[config.mk]
export PLATFORM = ihp-sg13g2
export DESIGN_NAME = multicycle_control
export DESIGN_NICKNAME = d
export VERILOG_FILES = /design/src/rtl/mips_pkg.sv /design/src/rtl/control_outdec.sv /design/src/rtl/multicycle_control.sv
export SDC_FILE = /design/constraint.sdc
export NUM_CORES = 1
export LEC_CHECK = 0
export ABC_AREA = 1
export BUFFER_PORTS_ARGS = -buffer_cell sg13g2_buf_4
export CORE_MARGIN = 20
export CORE_UTILIZATION = 52
export CTS_CLUSTER_DIAMETER = 30
export CTS_CLUSTER_SIZE = 5
export DETAILED_ROUTE_END_ITERATION = 10
export GPL_TIMING_DRIVEN = 0
export PLACE_DENSITY = 0.82
export SLEW_MARGIN = 5
export SYNTH_ARGS = -nofsm -noshare
export SYNTH_HDL_FRONTEND = slang
export SYNTH_SLANG_ARGS = --single-unit
export TNS_END_PERCENT = 5
[constraint.sdc]
create_clock -name clk -period 1.8 [get_ports clk]
set_input_delay 0.45 -clock clk [delete_from_list [all_inputs] [get_ports clk]]
set_output_delay 0.45 -clock clk [all_outputs]
set_load 0.005 [all_outputs]
[src/rtl/mips_pkg.sv]
// mips_pkg
// Shared definitions for the multicycle MIPS control path: opcode values,
// ALUOp / PCSource / ALUSrcB select codes, the main-FSM state encoding and
// the packed control-output bundle that the output decoder produces.
package mips_pkg;

    // Opcode field values (IR[31:26])
    localparam logic [5:0] OP_RTYPE = 6'b000000;
    localparam logic [5:0] OP_LW    = 6'b100011;
    localparam logic [5:0] OP_SW    = 6'b101011;
    localparam logic [5:0] OP_BEQ   = 6'b000100;
    localparam logic [5:0] OP_J     = 6'b000010;
    localparam logic [5:0] OP_ADDI  = 6'b001000;

    // ALUOp codes consumed by ALUControl (11 is never driven)
    localparam logic [1:0] ALUOP_ADD   = 2'b00;
    localparam logic [1:0] ALUOP_SUB   = 2'b01;
    localparam logic [1:0] ALUOP_FUNCT = 2'b10;

    // PCSource selects
    localparam logic [1:0] PCSRC_ALU    = 2'b00;
    localparam logic [1:0] PCSRC_ALUOUT = 2'b01;
    localparam logic [1:0] PCSRC_JUMP   = 2'b10;

    // ALUSrcB selects
    localparam logic [1:0] SRCB_REGB  = 2'b00;
    localparam logic [1:0] SRCB_FOUR  = 2'b01;
    localparam logic [1:0] SRCB_IMM   = 2'b10;
    localparam logic [1:0] SRCB_IMMSH = 2'b11;

    // Main FSM states; codes 13-15 are unused and recover to FETCH
    typedef enum logic [3:0] {
        IDLE   = 4'd0,
        FETCH  = 4'd1,
        DECODE = 4'd2,
        MEMADR = 4'd3,
        MEMRD  = 4'd4,
        MEMWB  = 4'd5,
        MEMWR  = 4'd6,
        EXEC   = 4'd7,
        ALUWB  = 4'd8,
        BRANCH = 4'd9,
        JUMP   = 4'd10,
        ADDIEX = 4'd11,
        ADDIWB = 4'd12
    } state_t;

    // Every datapath enable/select driven by the control FSM
    typedef struct packed {
        logic       pc_write;
        logic       pc_write_cond;
        logic       iord;
        logic       mem_read;
        logic       mem_write;
        logic       ir_write;
        logic       memto_reg;
        logic       reg_write;
        logic       reg_dst;
        logic       alu_src_a;
        logic [1:0] pc_source;
        logic [1:0] alu_src_b;
        logic [1:0] alu_op;
    } ctrl_t;

    // True for the opcodes this datapath knows how to execute
    function automatic logic is_supported_op(input logic [5:0] op);
        return (op == OP_RTYPE) || (op == OP_LW) || (op == OP_SW) ||
               (op == OP_BEQ)   || (op == OP_J)  || (op == OP_ADDI);
    endfunction

endpackage

[src/rtl/control_outdec.sv]
// control_outdec
// Purely combinational Moore output decoder for the multicycle control FSM.
// Ports:
//   state     in  current FSM state
//   mem_ready in  memory handshake (only used for IRWrite/PCWrite in FETCH)
//   ctrl      out full control-output bundle; anything not set is 0
module control_outdec
    import mips_pkg::*;
(
    input  state_t     state,
    input  logic       mem_ready,
    output ctrl_t      ctrl
);

    // Per-state output table. FETCH is the only state whose outputs depend
    // on an input: the IR and PC are loaded on the edge the fetch completes.
    always_comb begin
        ctrl = '0;
        case (state)
            FETCH: begin
                ctrl.mem_read  = 1'b1;
                ctrl.alu_src_b = SRCB_FOUR;
                ctrl.alu_op    = ALUOP_ADD;
                ctrl.pc_source = PCSRC_ALU;
                ctrl.ir_write  = mem_ready;
                ctrl.pc_write  = mem_ready;
            end
            DECODE: begin
                ctrl.alu_src_b = SRCB_IMMSH;
                ctrl.alu_op    = ALUOP_ADD;
            end
            MEMADR: begin
                ctrl.alu_src_a = 1'b1;
                ctrl.alu_src_b = SRCB_IMM;
                ctrl.alu_op    = ALUOP_ADD;
            end
            MEMRD: begin
                ctrl.mem_read = 1'b1;
                ctrl.iord     = 1'b1;
            end
            MEMWB: begin
                ctrl.reg_write = 1'b1;
                ctrl.memto_reg = 1'b1;
            end
            MEMWR: begin
                ctrl.mem_write = 1'b1;
                ctrl.iord      = 1'b1;
            end
            EXEC: begin
                ctrl.alu_src_a = 1'b1;
                ctrl.alu_src_b = SRCB_REGB;
                ctrl.alu_op    = ALUOP_FUNCT;
            end
            ALUWB: begin
                ctrl.reg_write = 1'b1;
                ctrl.reg_dst   = 1'b1;
            end
            BRANCH: begin
                ctrl.alu_src_a     = 1'b1;
                ctrl.alu_src_b     = SRCB_REGB;
                ctrl.alu_op        = ALUOP_SUB;
                ctrl.pc_write_cond = 1'b1;
                ctrl.pc_source     = PCSRC_ALUOUT;
            end
            JUMP: begin
                ctrl.pc_write  = 1'b1;
                ctrl.pc_source = PCSRC_JUMP;
            end
            ADDIEX: begin
                ctrl.alu_src_a = 1'b1;
                ctrl.alu_src_b = SRCB_IMM;
                ctrl.alu_op    = ALUOP_ADD;
            end
            ADDIWB: begin
                ctrl.reg_write = 1'b1;
            end
            default: ctrl = '0;
        endcase
    end

endmodule

[src/rtl/multicycle_control.sv]
// multicycle_control
// Main control FSM for the multicycle MIPS datapath: sequences each
// instruction through fetch/decode/execute/memory/write-back.
// Ports:
//   clk, rst_n            clock, asynchronous active-low reset
//   Op                    opcode IR[31:26], looked at only in DECODE
//   MemReady              memory handshake, access completes when 1
//   PCWrite..ALUSrcA      1-bit datapath enables/selects
//   PCSource, ALUSrcB     2-bit mux selects
//   ALUOp                 2-bit op class for ALUControl
//   IllegalOp             sticky unsupported-opcode flag
//   InstrCount            completed-fetch counter (wraps)
//   State                 current state code, for debug
module multicycle_control
    import mips_pkg::*;
#(
    parameter int COUNT_W = 32
) (
    input  logic               clk,
    input  logic               rst_n,
    input  logic [5:0]         Op,
    input  logic               MemReady,
    output logic               PCWrite,
    output logic               PCWriteCond,
    output logic               IorD,
    output logic               MemRead,
    output logic               MemWrite,
    output logic               IRWrite,
    output logic               MemtoReg,
    output logic               RegWrite,
    output logic               RegDst,
    output logic               ALUSrcA,
    output logic [1:0]         PCSource,
    output logic [1:0]         ALUSrcB,
    output logic [1:0]         ALUOp,
    output logic               IllegalOp,
    output logic [COUNT_W-1:0] InstrCount,
    output logic [3:0]         State
);

    state_t               state;
    state_t               next_state;
    ctrl_t                ctrl;
    logic                 is_store;
    logic                 illegal_q;
    logic [COUNT_W-1:0]   count_q;

    // State register
    always_ff @(posedge clk or negedge rst_n) begin
        if (!rst_n) begin
            state <= IDLE;
        end else begin
            state <= next_state;
        end
    end

    // Next-state logic. lw/sw share MEMADR; the store/load choice made in
    // DECODE is remembered in is_store so Op is never re-read afterwards.
    always_comb begin
        next_state = FETCH;
        case (state)
            IDLE:   next_state = FETCH;
            FETCH:  next_state = MemReady ? DECODE : FETCH;
            DECODE: begin
                case (Op)
                    OP_LW, OP_SW: next_state = MEMADR;
                    OP_RTYPE:     next_state = EXEC;
                    OP_BEQ:       next_state = BRANCH;
                    OP_J:         next_state = JUMP;
                    OP_ADDI:      next_state = ADDIEX;
                    default:      next_state = FETCH;
                endcase
            end
            MEMADR: next_state = is_store ? MEMWR : MEMRD;
            MEMRD:  next_state = MemReady ? MEMWB : MEMRD;
            MEMWB:  next_state = FETCH;
            MEMWR:  next_state = MemReady ? FETCH : MEMWR;
            EXEC:   next_state = ALUWB;
            ALUWB:  next_state = FETCH;
            BRANCH: next_state = FETCH;
            JUMP:   next_state = FETCH;
            ADDIEX: next_state = ADDIWB;
            ADDIWB: next_state = FETCH;
            default: next_state = FETCH;
        endcase
    end

    // Retired-fetch counter, sticky illegal-opcode flag and the latched
    // load/store direction. All captured on clock edges only.
    always_ff @(posedge clk or negedge rst_n) begin
        if (!rst_n) begin
            count_q   <= '0;
            illegal_q <= 1'b0;
            is_store  <= 1'b0;
        end else begin
            if (state == FETCH && MemReady) begin
                count_q <= count_q + COUNT_W'(1);
            end
            if (state == DECODE) begin
                is_store <= (Op == OP_SW);
                if (!is_supported_op(Op)) begin
                    illegal_q <= 1'b1;
                end
            end
        end
    end

    // Output logic: Moore decode of the state register
    control_outdec u_outdec (
        .state     (state),
        .mem_ready (MemReady),
        .ctrl      (ctrl)
    );

    assign PCWrite     = ctrl.pc_write;
    assign PCWriteCond = ctrl.pc_write_cond;
    assign IorD        = ctrl.iord;
    assign MemRead     = ctrl.mem_read;
    assign MemWrite    = ctrl.mem_write;
    assign IRWrite     = ctrl.ir_write;
    assign MemtoReg    = ctrl.memto_reg;
    assign RegWrite    = ctrl.reg_write;
    assign RegDst      = ctrl.reg_dst;
    assign ALUSrcA     = ctrl.alu_src_a;
    assign PCSource    = ctrl.pc_source;
    assign ALUSrcB     = ctrl.alu_src_b;
    assign ALUOp       = ctrl.alu_op;
    assign IllegalOp   = illegal_q;
    assign InstrCount  = count_q;
    assign State       = state;

endmodule

==> results.cfg, run 1 <==
[outcome]
status = completed

[sta]
drv_fanout = 0
slew-limit-headroom = 0.8825
worst_slew_pin_slew_ns = 0.2945
share_of_the_clock_period_used_by_the_worst_path = 0.8815
holdWs_ns = 0.2926
timing.final.hold_violations = 0
slew_violations = 0
final.min_clock_period_ns = 1.587
setup_repair_after_global_routing_missed_its_margin = no
clock.fmax_mhz = 630.2
timing.clock.skew_ns = 0.002704
setup-violations-final = 0

[floorplanning]
die-area_mm2 = 0.01450
io-pin-count = 62
start_util = 0.5551
die_span_x_um = 120.4
placementRows = 20
floorplan.core_area_mm2 = 0.006060
die-height_um = 120.4
tapCellCount = 0

[power_and_ir_drop]
pwr_density_cell_mw_per_mm2 = 504.0
power.total_mw = 2.267
ir_worst_vdd_mv = 2.304
cellLeakagePower_nw = 130.9

[layout]
finalNetCount = 301
n_fill_cell = 275
antennaDiodeCount = 0
area_growth_syn_to_layout_pct = 33.71
drive_gt1_frac = 0.2740
post-route-util = 0.7422

[detailed_routing]
via_per_inst = 5.449
drt_iter0_markers = 59
detailedRoute.firstPassIterationCount = 4
drtAntennaViolNets = 0
finalWirelength_um = 6829
post_drt_wl_per_cell_um = 23.39
detailroute.via_count = 1591
drc_errors = 0

[cts]
clkSlewWorstSetupHoldPaths_ns = 0.04
worstSkewPairLatency_ns = 0.22
numCtsBuffers = 9
cts_root_buffer = sg13g2_buf_4
ctsLongestPathBuffers = 2
cts_tree = done
htree_levels = 3
cts.sink_count = 38

[synth]
synthesis.yosys.warnings = 1
ys_seq_area_frac = 0.5534
post_synth_num_cell_types = 21
netlist_instances = 209
synth.cell_area_mm2 = 0.003364
synth_fp_nets = 218
synthesis.area_per_instance_um2 = 16.10
ys_ff_latch = 38

[setup_path]
ff2ff_setup_slack_ns = 0.21
crit_path_max_fanout = 6
timing_worst_setup_path_type = reg -> reg
critical_path_rt_ns = 1.90
startpoint_type = flip-flop
cp_data_arrival_time_ns = 1.69
regToRegStartpoint = State[3]$_DFF_PN0_
critical_path.endpoint_type = flip-flop
regToRegEndpoint = InstrCount[17]$_DFFE_PN0P_
timing.reg2reg.worst_path_depth = 10

[grt]
grt_start_max_net_pins = 9
grt_use_total = 0.06853
first_global_vias = 1677
globalRoute.totalOverflow = 0
wire_length_of_the_first_global_routing_pass_um = 10620
antenna_found_initial = 0

[placed_design]
buffer_ports.inserted = 61
hpwlAfterDp_um = 5536
finalWeightedCongestion = 0.5026

[min_path]
whs_path_cells = 1
timing.hold.worst.start = IllegalOp$_DFFE_PN0P_
holdCritPathClass = reg -> reg
sink_of_the_worst_hold_path = IllegalOp$_DFFE_PN0P_

[run]
max-cap-violations = 0
[worst max path at each step]
stage,from,end,slack [ns]
after floorplan,MemReady,InstrCount[19]$_DFFE_PN0P_,0.17
after global placement,MemReady,InstrCount[19]$_DFFE_PN0P_,-0.20
after detailed placement,MemReady,InstrCount[19]$_DFFE_PN0P_,-0.22
after CTS,State[3]$_DFF_PN0_,InstrCount[31]$_DFFE_PN0P_,0.04
after global routing,InstrCount[12]$_DFFE_PN0P_,InstrCount[30]$_DFFE_PN0P_,0.01
final,State[3]$_DFF_PN0_,InstrCount[17]$_DFFE_PN0P_,0.21
[Yosys cell counts]
library cell / count / area, um2
sg13g2_nor2_1: 25 / 181.4
sg13g2_nor3_2: 2 / 32.66
sg13g2_nor2b_1: 8 / 72.58
sg13g2_nand4_1: 11 / 119.8
sg13g2_inv_2: 1 / 7.258
sg13g2_dfrbpq_1: 38 / 1862
sg13g2_inv_1: 30 / 163.3
sg13g2_nand3b_1: 1 / 12.70
sg13g2_xnor2_1: 12 / 174.2
sg13g2_xor2_1: 6 / 87.09
sg13g2_nand2_1: 23 / 166.9
sg13g2_nand2b_1: 4 / 36.29
sg13g2_a21o_1: 2 / 25.40
sg13g2_buf_1: 2 / 14.52
sg13g2_nor3_1: 8 / 72.58
sg13g2_and2_1: 1 / 9.072
sg13g2_o21ai_1: 3 / 27.22
sg13g2_a21oi_1: 14 / 127.0
sg13g2_nor2_2: 2 / 21.77
sg13g2_nand3_1: 13 / 117.9
sg13g2_nor4_1: 3 / 32.66
[area by class of cell]
class,count,area (um2),share of cell area
buffer,2,14.52,0.003227
timing repair buffer,72,974.3,0.2166
clock buffer,9,130.6,0.02904
clock inverter,2,10.89,0.002420
inverter,31,170.6,0.03792
multi-input combinational,138,1335,0.2969
sequential,38,1862,0.4139
[power by group]
| group | internal, mW | switching (mW) |
|---|---|---|
| logic | 0.306 | 0.240 |
| clock network | 0.186 | 0.183 |
| registers | 1.28 | 0.0713 |
| total | 1.77 | 0.495 |
[worst max-delay path, stage by stage (launching register included)]
cell	delay, ns
sg13g2_dfrbpq_1	0.22
sg13g2_nor2_2	0.14
sg13g2_nand3_1	0.11
sg13g2_buf_4	0.11
sg13g2_nor3_2	0.12
sg13g2_nand4_1	0.14
sg13g2_buf_2	0.11
sg13g2_buf_1	0.08
sg13g2_nor4_1	0.23
sg13g2_a21oi_1	0.13
sg13g2_nor2b_1	0.07
[flip-flops by register name, indices dropped and copies added, names as in the netlist]
name and cells:
is_store 1, InstrCount 32, IllegalOp 1, State 4
[layout by cell type, fill, tap and decap left out, types with 2 or more instances in the layout]
cell type / netlist / routed
sg13g2_a21o_1: 2 / 2
sg13g2_a21oi_1: 14 / 14
sg13g2_buf_1: 2 / 11
sg13g2_buf_4: 0 / 71
sg13g2_dfrbpq_1: 38 / 38
sg13g2_inv_1: 30 / 32
sg13g2_nand2_1: 23 / 22
sg13g2_nand2b_1: 4 / 4
sg13g2_nand3_1: 13 / 13
sg13g2_nand4_1: 11 / 11
sg13g2_nor2_1: 25 / 25
sg13g2_nor2_2: 2 / 2
sg13g2_nor2b_1: 8 / 8
sg13g2_nor3_1: 8 / 6
sg13g2_nor3_2: 2 / 4
sg13g2_nor4_1: 3 / 3
sg13g2_o21ai_1: 3 / 3
sg13g2_xnor2_1: 12 / 12
sg13g2_xor2_1: 6 / 6
[per-layer routing]
layer	wire [um]	vias to the layer above	part of all wire	track usage
Metal5	0	-	0	0
Metal4	51	0	0.0075	0
Metal3	2894	18	0.42	0.1027
Metal2	3882	700	0.57	0.1814
Metal1	-	873	-	-
[cells by family after synthesis]
logic type | after synthesis | synth area share
AND/OR/NAND/NOR | 101 | 0.2605
XOR/XNOR | 18 | 0.07767
buffers and inverters | 33 | 0.05502
flip-flops | 38 | 0.5534
AO/OA/AOI/OAI | 19 | 0.05340
[per-stage QoR]
step / cell area (um2) / setup TNS [ns] / worst slack [ns] / std cells
after floorplan: 3364 / 0 / 0.1655 / 209
after global placement: 4249 / -1.291 / -0.2043 / 270
after detailed placement: 4293 / -1.643 / -0.2219 / 276
after CTS: 4465 / 0 / 0.04072 / 290
after global routing: 4498 / 0 / 0.01318 / 292
final: 4498 / 0 / 0.2133 / 292
[timing repair]
action / CTS / global route
setup endpoints to repair: 7 / 15
resized for setup: 1 / 2
hold buffers: 0 / 0
endpoints found under the hold margin: 0 / 0
setup buffers: 3 / 2
pin swaps: 2 / 1
No activity file was read; power rests on OpenSTA's default activity.
==> run 2: changes to the inputs <==
- ABC_AREA: 1 -> default
- PLACE_DENSITY: 0.82 -> 0.81
==> run 2 against run 1 <==
  * Worst setup slack got worse by 0.14 ns
  * Combinational power rose by 24%
  * Die area rose by 2.9%
  * Clock-buffer cell count did not move
  * Non-clock buffer count rose by 9
  * Synthesized area rose by 4.4%
  * First-iteration DRC count rose by 39%
  * Global-route usage fell by 0.096 points
  * Clock skew rose by 0.0022 ns
  * Final cell count fell by 3.4%
  * Worst hold slack got worse by 0.0010 ns
  * Utilization fell by 2.3 points
==> results.cfg, run 2 <==
[cts]
numCtsBuffers = 9
cts.sink_count = 38
post_cts_hold_buffer_count = 0
ctsLongestPathBuffers = 2
htree_levels = 3
cts_tree = done
clkSlewWorstSetupHoldPaths_ns = 0.04
worstSkewPairLatency_ns = 0.22
cts_root_buffer = sg13g2_buf_4

[floorplanning]
die-area_mm2 = 0.01493
tapCellCount = 0
io-pin-count = 62
floorplan.core_area_mm2 = 0.006477
die-height_um = 122.2
die_span_x_um = 122.2
start_util = 0.5423
placementRows = 21

[layout]
final_cell_mix = sg13g2_buf_4, sg13g2_dfrbpq_1, sg13g2_xnor2_1
final_common_cell = sg13g2_buf_4
largest_register_ff_count = 32
drive_gt1_frac = 0.2766
layout.cells.non_filler = 282
antennaDiodeCount = 0
area_growth_syn_to_layout_pct = 32.59
finalNetCount = 291

[sta]
fin_ws_ns = 0.06931
clock.fmax_mhz = 577.8
setup-violations-final = 0
slew_violations = 0
final.min_clock_period_ns = 1.731
timing.setup.tns_ns = 0
drv_fanout = 0
share_of_the_clock_period_used_by_the_worst_path = 0.9615
timing.final.hold_violations = 0
timing.clock.skew_ns = 0.004914
holdWs_ns = 0.2916
worst_slew_pin_slew_ns = 0.2369
slew-limit-headroom = 0.9055
setup_repair_after_global_routing_missed_its_margin = yes

[detailed_routing]
detailroute.via_count = 1599
via_per_inst = 5.670
detailedRoute.firstPassIterationCount = 4
drt_iter0_markers = 82
metal2Wirelength_um = 3996
metal4_wirelength_um = 52
drtAntennaViolNets = 0
metal3_wire_length_um = 2878
drc_errors = 0
finalWirelength_um = 6926
post_drt_wl_per_cell_um = 24.56

[grt]
globalRoute.totalOverflow = 0
grt_use_total = 0.06757
wire_length_of_the_first_global_routing_pass_um = 10810
globalRoutemetal4Util = 0
grtUsagemetal2 = 0.1769
top_usage_layer = Metal2
antenna_found_initial = 0
grt_start_max_net_pins = 9
first_global_vias = 1609
grt_util_metal3 = 0.1025

[synth]
synth_common_cells = sg13g2_dfrbpq_1, sg13g2_xnor2_1, sg13g2_nand2_1, sg13g2_nand3_1, sg13g2_nor2_1
yosys.cell_count.top_type = sg13g2_dfrbpq_1
netlist_instances = 196
synth_largest_area_cell = sg13g2_dfrbpq_1
synth.cell_area_mm2 = 0.003513
synthesis.area_per_instance_um2 = 17.92
ys_top_cells_by_area = sg13g2_dfrbpq_1, sg13g2_xnor2_1, sg13g2_nand3_1, sg13g2_nand2_1, sg13g2_xor2_1
ys_seq_area_frac = 0.5300
synth_fp_nets = 205
ys_ff_latch = 38
synth_top_area_share = 0.5300
commonest_register_cell_after_synthesis = sg13g2_dfrbpq_1
post_synth_num_cell_types = 28
synthesis.yosys.warnings = 1

[placed_design]
finalWeightedCongestion = 0.5103
buffer_ports.inserted = 61
detailedPlace.worstSlack_ns = 0.01750
hpwlAfterDp_um = 5703
dp.cells = 269

[power_and_ir_drop]
internal-power_mw = 1.849
ir_worst_vdd_mv = 4.087
pwr_density_cell_mw_per_mm2 = 516.2
share_clk_of_total_power = 0.153
power.net_switching_mw = 0.5555
cellLeakagePower_nw = 148.1
p_comb_frac = 0.281
power_frac_seq = 0.567
power.share.switching = 0.2310

[setup_path]
critical_path_rt_ns = 1.35
crit_path_max_fanout = 8
cp_data_arrival_time_ns = 1.28
timing_worst_setup_path_type = reg -> out
critical_path.endpoint_type = output port
startpoint_type = flip-flop

[run]
max-cap-violations = 0

[min_path]
holdCritPathClass = reg -> reg

[outcome]
status = completed
[run 2: path summary, 6_finish.rpt]
kind,start,cells past startpoint,endpoint,slack [ns]
worst min-delay path,IllegalOp$_DFFE_PN0P_,1,IllegalOp$_DFFE_PN0P_,0.29
min in group asynchronous,rst_n,2,InstrCount[5]$_DFFE_PN0P_,0.56
max in group asynchronous,rst_n,4,InstrCount[13]$_DFFE_PN0P_,0.67
worst min register to register,IllegalOp$_DFFE_PN0P_,1,IllegalOp$_DFFE_PN0P_,0.29
worst max-delay path,State[2]$_DFF_PN0_,7,PCWrite,0.07
worst max register to register,InstrCount[0]$_DFFE_PN0P_,7,InstrCount[23]$_DFFE_PN0P_,0.17
[run 2: timing repair]
action                                  CTS  global route
gates cloned                              0             0
endpoints found under the setup margin    1             8
setup buffers                             0             2
pin swaps                                 0             1
gates resized for setup                   1             2
[run 2: cell type report]
class	count	area, um2
multi-input cells	144	1528
flip-flops and latches	38	1862
plain buffers	8	90.72
fillers	300	1820
clock inverters	2	10.89
inverters	6	32.66
repair buffers	75	1003
clock buffers	9	130.6
[run 2: critical path, stage by stage (launching register included)]
cell and delay [ns]:
sg13g2_dfrbpq_1 0.19, sg13g2_buf_4 0.09, sg13g2_buf_1 0.13, sg13g2_or2_1 0.18, sg13g2_nor3_2 0.17, sg13g2_buf_8 0.13
sg13g2_or2_1 0.08, sg13g2_buf_4 0.08
[run 2: logic make-up after synthesis]
family	after synthesis	synth area share
AO/OA/AOI/OAI	20	0.05421
XOR/XNOR	34	0.1405
buffers and inverters	14	0.03513
flip-flops	38	0.5300
AND/OR/NAND/NOR	90	0.2402
[run 2: power groups by stage]
| stage | Clock [mW] | Sequential [mW] | Combinational (mW) |
|---|---|---|---|
| after global routing | 0.404 | 1.37 | 0.738 |
| after detailed placement | 0 | 1.38 | 0.664 |
| after floorplan | 0 | 1.36 | 0.289 |
| after CTS | 0.372 | 1.36 | 0.669 |
| after global placement | 0 | 1.37 | 0.625 |
| final | 0.367 | 1.36 | 0.675 |
[run 2: through the flow]
stage | instance area, um2 | util | power [mW]
finish | 4658 | 0.7190 | 2.404
global route | 4658 | 0.7190 | 2.516
CTS | 4629 | 0.7146 | 2.404
detailed placement | 4485 | 0.6924 | 2.040
global placement | 4398 | 0.6790 | 1.997
floorplan | 3513 | - | 1.650
[run 2: metal layers]
layer,up-vias,part of all wire
Metal2,708,0.58
Metal5,-,0
Metal4,0,0.0075
Metal3,16,0.42
Metal1,875,-
==> run 3: changes to the inputs <==
- CELL_PAD_IN_SITES_DETAIL_PLACEMENT: default -> 0
- CELL_PAD_IN_SITES_GLOBAL_PLACEMENT: default -> 2
- CORE_UTILIZATION: 52 -> 34
- MAX_ROUTING_LAYER: default -> Metal4
- PLACE_DENSITY: 0.81 -> default
- PLACE_DENSITY_LB_ADDON: default -> 0.1
==> run 3 against run 2 <==
  * Via count is 2.1% lower
  * Total power is 1.1% higher
  * Utilization is 25 points lower
  * Clock power is 2% higher
  * Sequential power hardly changed
  * Largest power group unchanged
==> results.cfg, run 3 (synthesis gave the netlist of run 2 again) <==
[outcome]
status = completed

[floorplanning]
tapCellCount = 0
placementRows = 26
io-pin-count = 62
die_span_x_um = 141.6
die-area_mm2 = 0.02006
floorplan.core_area_mm2 = 0.009954
die-height_um = 141.6
start_util = 0.3529

[grt]
grt_use_total = 0.07289
antenna_found_initial = 0
first_global_vias = 1751
wire_length_of_the_first_global_routing_pass_um = 11400
grt_start_max_net_pins = 9
globalRoute.totalOverflow = 0

[layout]
area_growth_syn_to_layout_pct = 33.16
largest_register_ff_count = 32
cell_area_after_layout_mm2 = 0.004678
n_fill_cell = 610
final_cell_mix = sg13g2_buf_4, sg13g2_dfrbpq_1, sg13g2_xnor2_1
final_common_cell = sg13g2_buf_4
antennaDiodeCount = 0
drive_gt1_frac = 0.2817
finalNetCount = 293
post-route-util = 0.4699

[cts]
worstSkewPairLatency_ns = 0.22
numCtsBuffers = 9
clkSlewWorstSetupHoldPaths_ns = 0.04
post_cts_hold_buffer_count = 0
cts.sink_count = 38
cts_tree = done
ctsLongestPathBuffers = 2
cts_root_buffer = sg13g2_buf_4
htree_levels = 3

[sta]
timing.final.hold_violations = 0
slew-limit-headroom = 0.8934
setup-violations-final = 0
slew_violations = 0
setup_repair_after_global_routing_missed_its_margin = no
holdWs_ns = 0.2822
timing.clock.skew_ns = 0.003886
drv_fanout = 0
final.min_clock_period_ns = 1.687
worst_slew_pin_slew_ns = 0.2673
clock.fmax_mhz = 592.6
share_of_the_clock_period_used_by_the_worst_path = 0.9374
fin_ws_ns = 0.1126

[detailed_routing]
drt_iter0_markers = 78
via_per_inst = 5.514
drtAntennaViolNets = 0
detailroute.via_count = 1566
finalWirelength_um = 7295
drc_errors = 0
post_drt_wl_per_cell_um = 25.69
detailedRoute.firstPassIterationCount = 4

[power_and_ir_drop]
ir_worst_vdd_mv = 4.412
pwr_density_cell_mw_per_mm2 = 519.5
cellLeakagePower_nw = 356.6
power.total_mw = 2.430

[setup_path]
timing_worst_setup_path_type = reg -> out
critical_path_rt_ns = 1.35
crit_buf_inv = 4
sequence_of_cells_on_the_critical_path = buf_4, inv_1, buf_1, nand2_1, nor2_1, or2_1, buf_4
critical_path.endpoint_type = output port
critPathTopFamily = simple AND/OR/NAND/NOR gates
critical_path.max_stage_delay_ns = 0.20
crit_top_cell = sg13g2_buf_4
crit_path_max_fanout = 8
startpoint_type = flip-flop
cp_data_arrival_time_ns = 1.24
crit_path_top_delay_cell = sg13g2_nand2_1

[placed_design]
buffer_ports.inserted = 61
placed_cell_area_mm2 = 0.004485
detailedPlace.worstSlack_ns = -0.1061
finalWeightedCongestion = 0.6223
hpwlAfterDp_um = 5930

[min_path]
holdCritPathClass = reg -> reg

[run]
max-cap-violations = 0
-- run 3: cell types whose count changed in the layout (fill, tap and decap cells not counted) --
cell and change:
sg13g2_nor2_1 -1, sg13g2_buf_1 +1, sg13g2_buf_2 +1, sg13g2_nor2_2 +1
-- run 3: worst register-to-register path, delay by kind of cell, from the launching register on --
kind	cells	stage delay (ns)
xor+xnor	1	0.10
buf+inv	2	0.30
flops	1	0.24
simple gates	4	0.86
-- run 3: final cells by class --
class / count / area (um2) / area share
Clock inverter: 2 / 10.89 / 0.002327
Inverter: 6 / 32.66 / 0.006982
Clock buffer: 9 / 130.6 / 0.02793
Sequential cell: 38 / 1862 / 0.3980
Multi-Input combinational cell: 144 / 1531 / 0.3274
Timing Repair Buffer: 77 / 1020 / 0.2180
Buffer: 8 / 90.72 / 0.01939
-- run 3: final timing paths --
kind / from / end / slack [ns] / cells past startpoint
hold / removal: InstrCount[31]$_DFFE_PN0P_ / InstrCount[31]$_DFFE_PN0P_ / 0.28 / 1
setup / recovery: State[0]$_DFF_PN0_ / PCWrite / 0.11 / 7
max in group asynchronous: rst_n / InstrCount[23]$_DFFE_PN0P_ / 0.83 / 3
min in group asynchronous: rst_n / InstrCount[9]$_DFFE_PN0P_ / 0.58 / 2
setup reg to reg: InstrCount[1]$_DFFE_PN0P_ / InstrCount[23]$_DFFE_PN0P_ / 0.18 / 7
hold reg to reg: InstrCount[31]$_DFFE_PN0P_ / InstrCount[31]$_DFFE_PN0P_ / 0.28 / 1
-- run 3: through the flow --
| step | setup TNS, ns | cells |
|---|---|---|
| global route | 0 | 284 |
| detailed placement | -0.5804 | 269 |
| global placement | 0 | 257 |
| floorplan | 0 | 196 |
| CTS | 0 | 281 |
| finish | 0 | 284 |
-- run 3: where the power goes --
group | internal (mW) | switching (mW)
registers | 1.29 | 0.0709
clock network | 0.186 | 0.187
logic | 0.382 | 0.311
total | 1.86 | 0.570
-- run 3: repair_timing --
action | CTS | global route
pin swaps | 1 | 3
setup buffers | 1 | 3
gates resized for setup | 3 | 2
setup endpoints to repair | 8 | 5
-- run 3: layer usage --
layer | global-route usage | routed length [um] | vias to the layer above
Metal2 | 0.1280 | 4012 | 690
Metal5 | - | 0 | -
Metal1 | - | - | 872
Metal3 | 0.08624 | 3263 | 4
Metal4 | 0 | 18 | 0
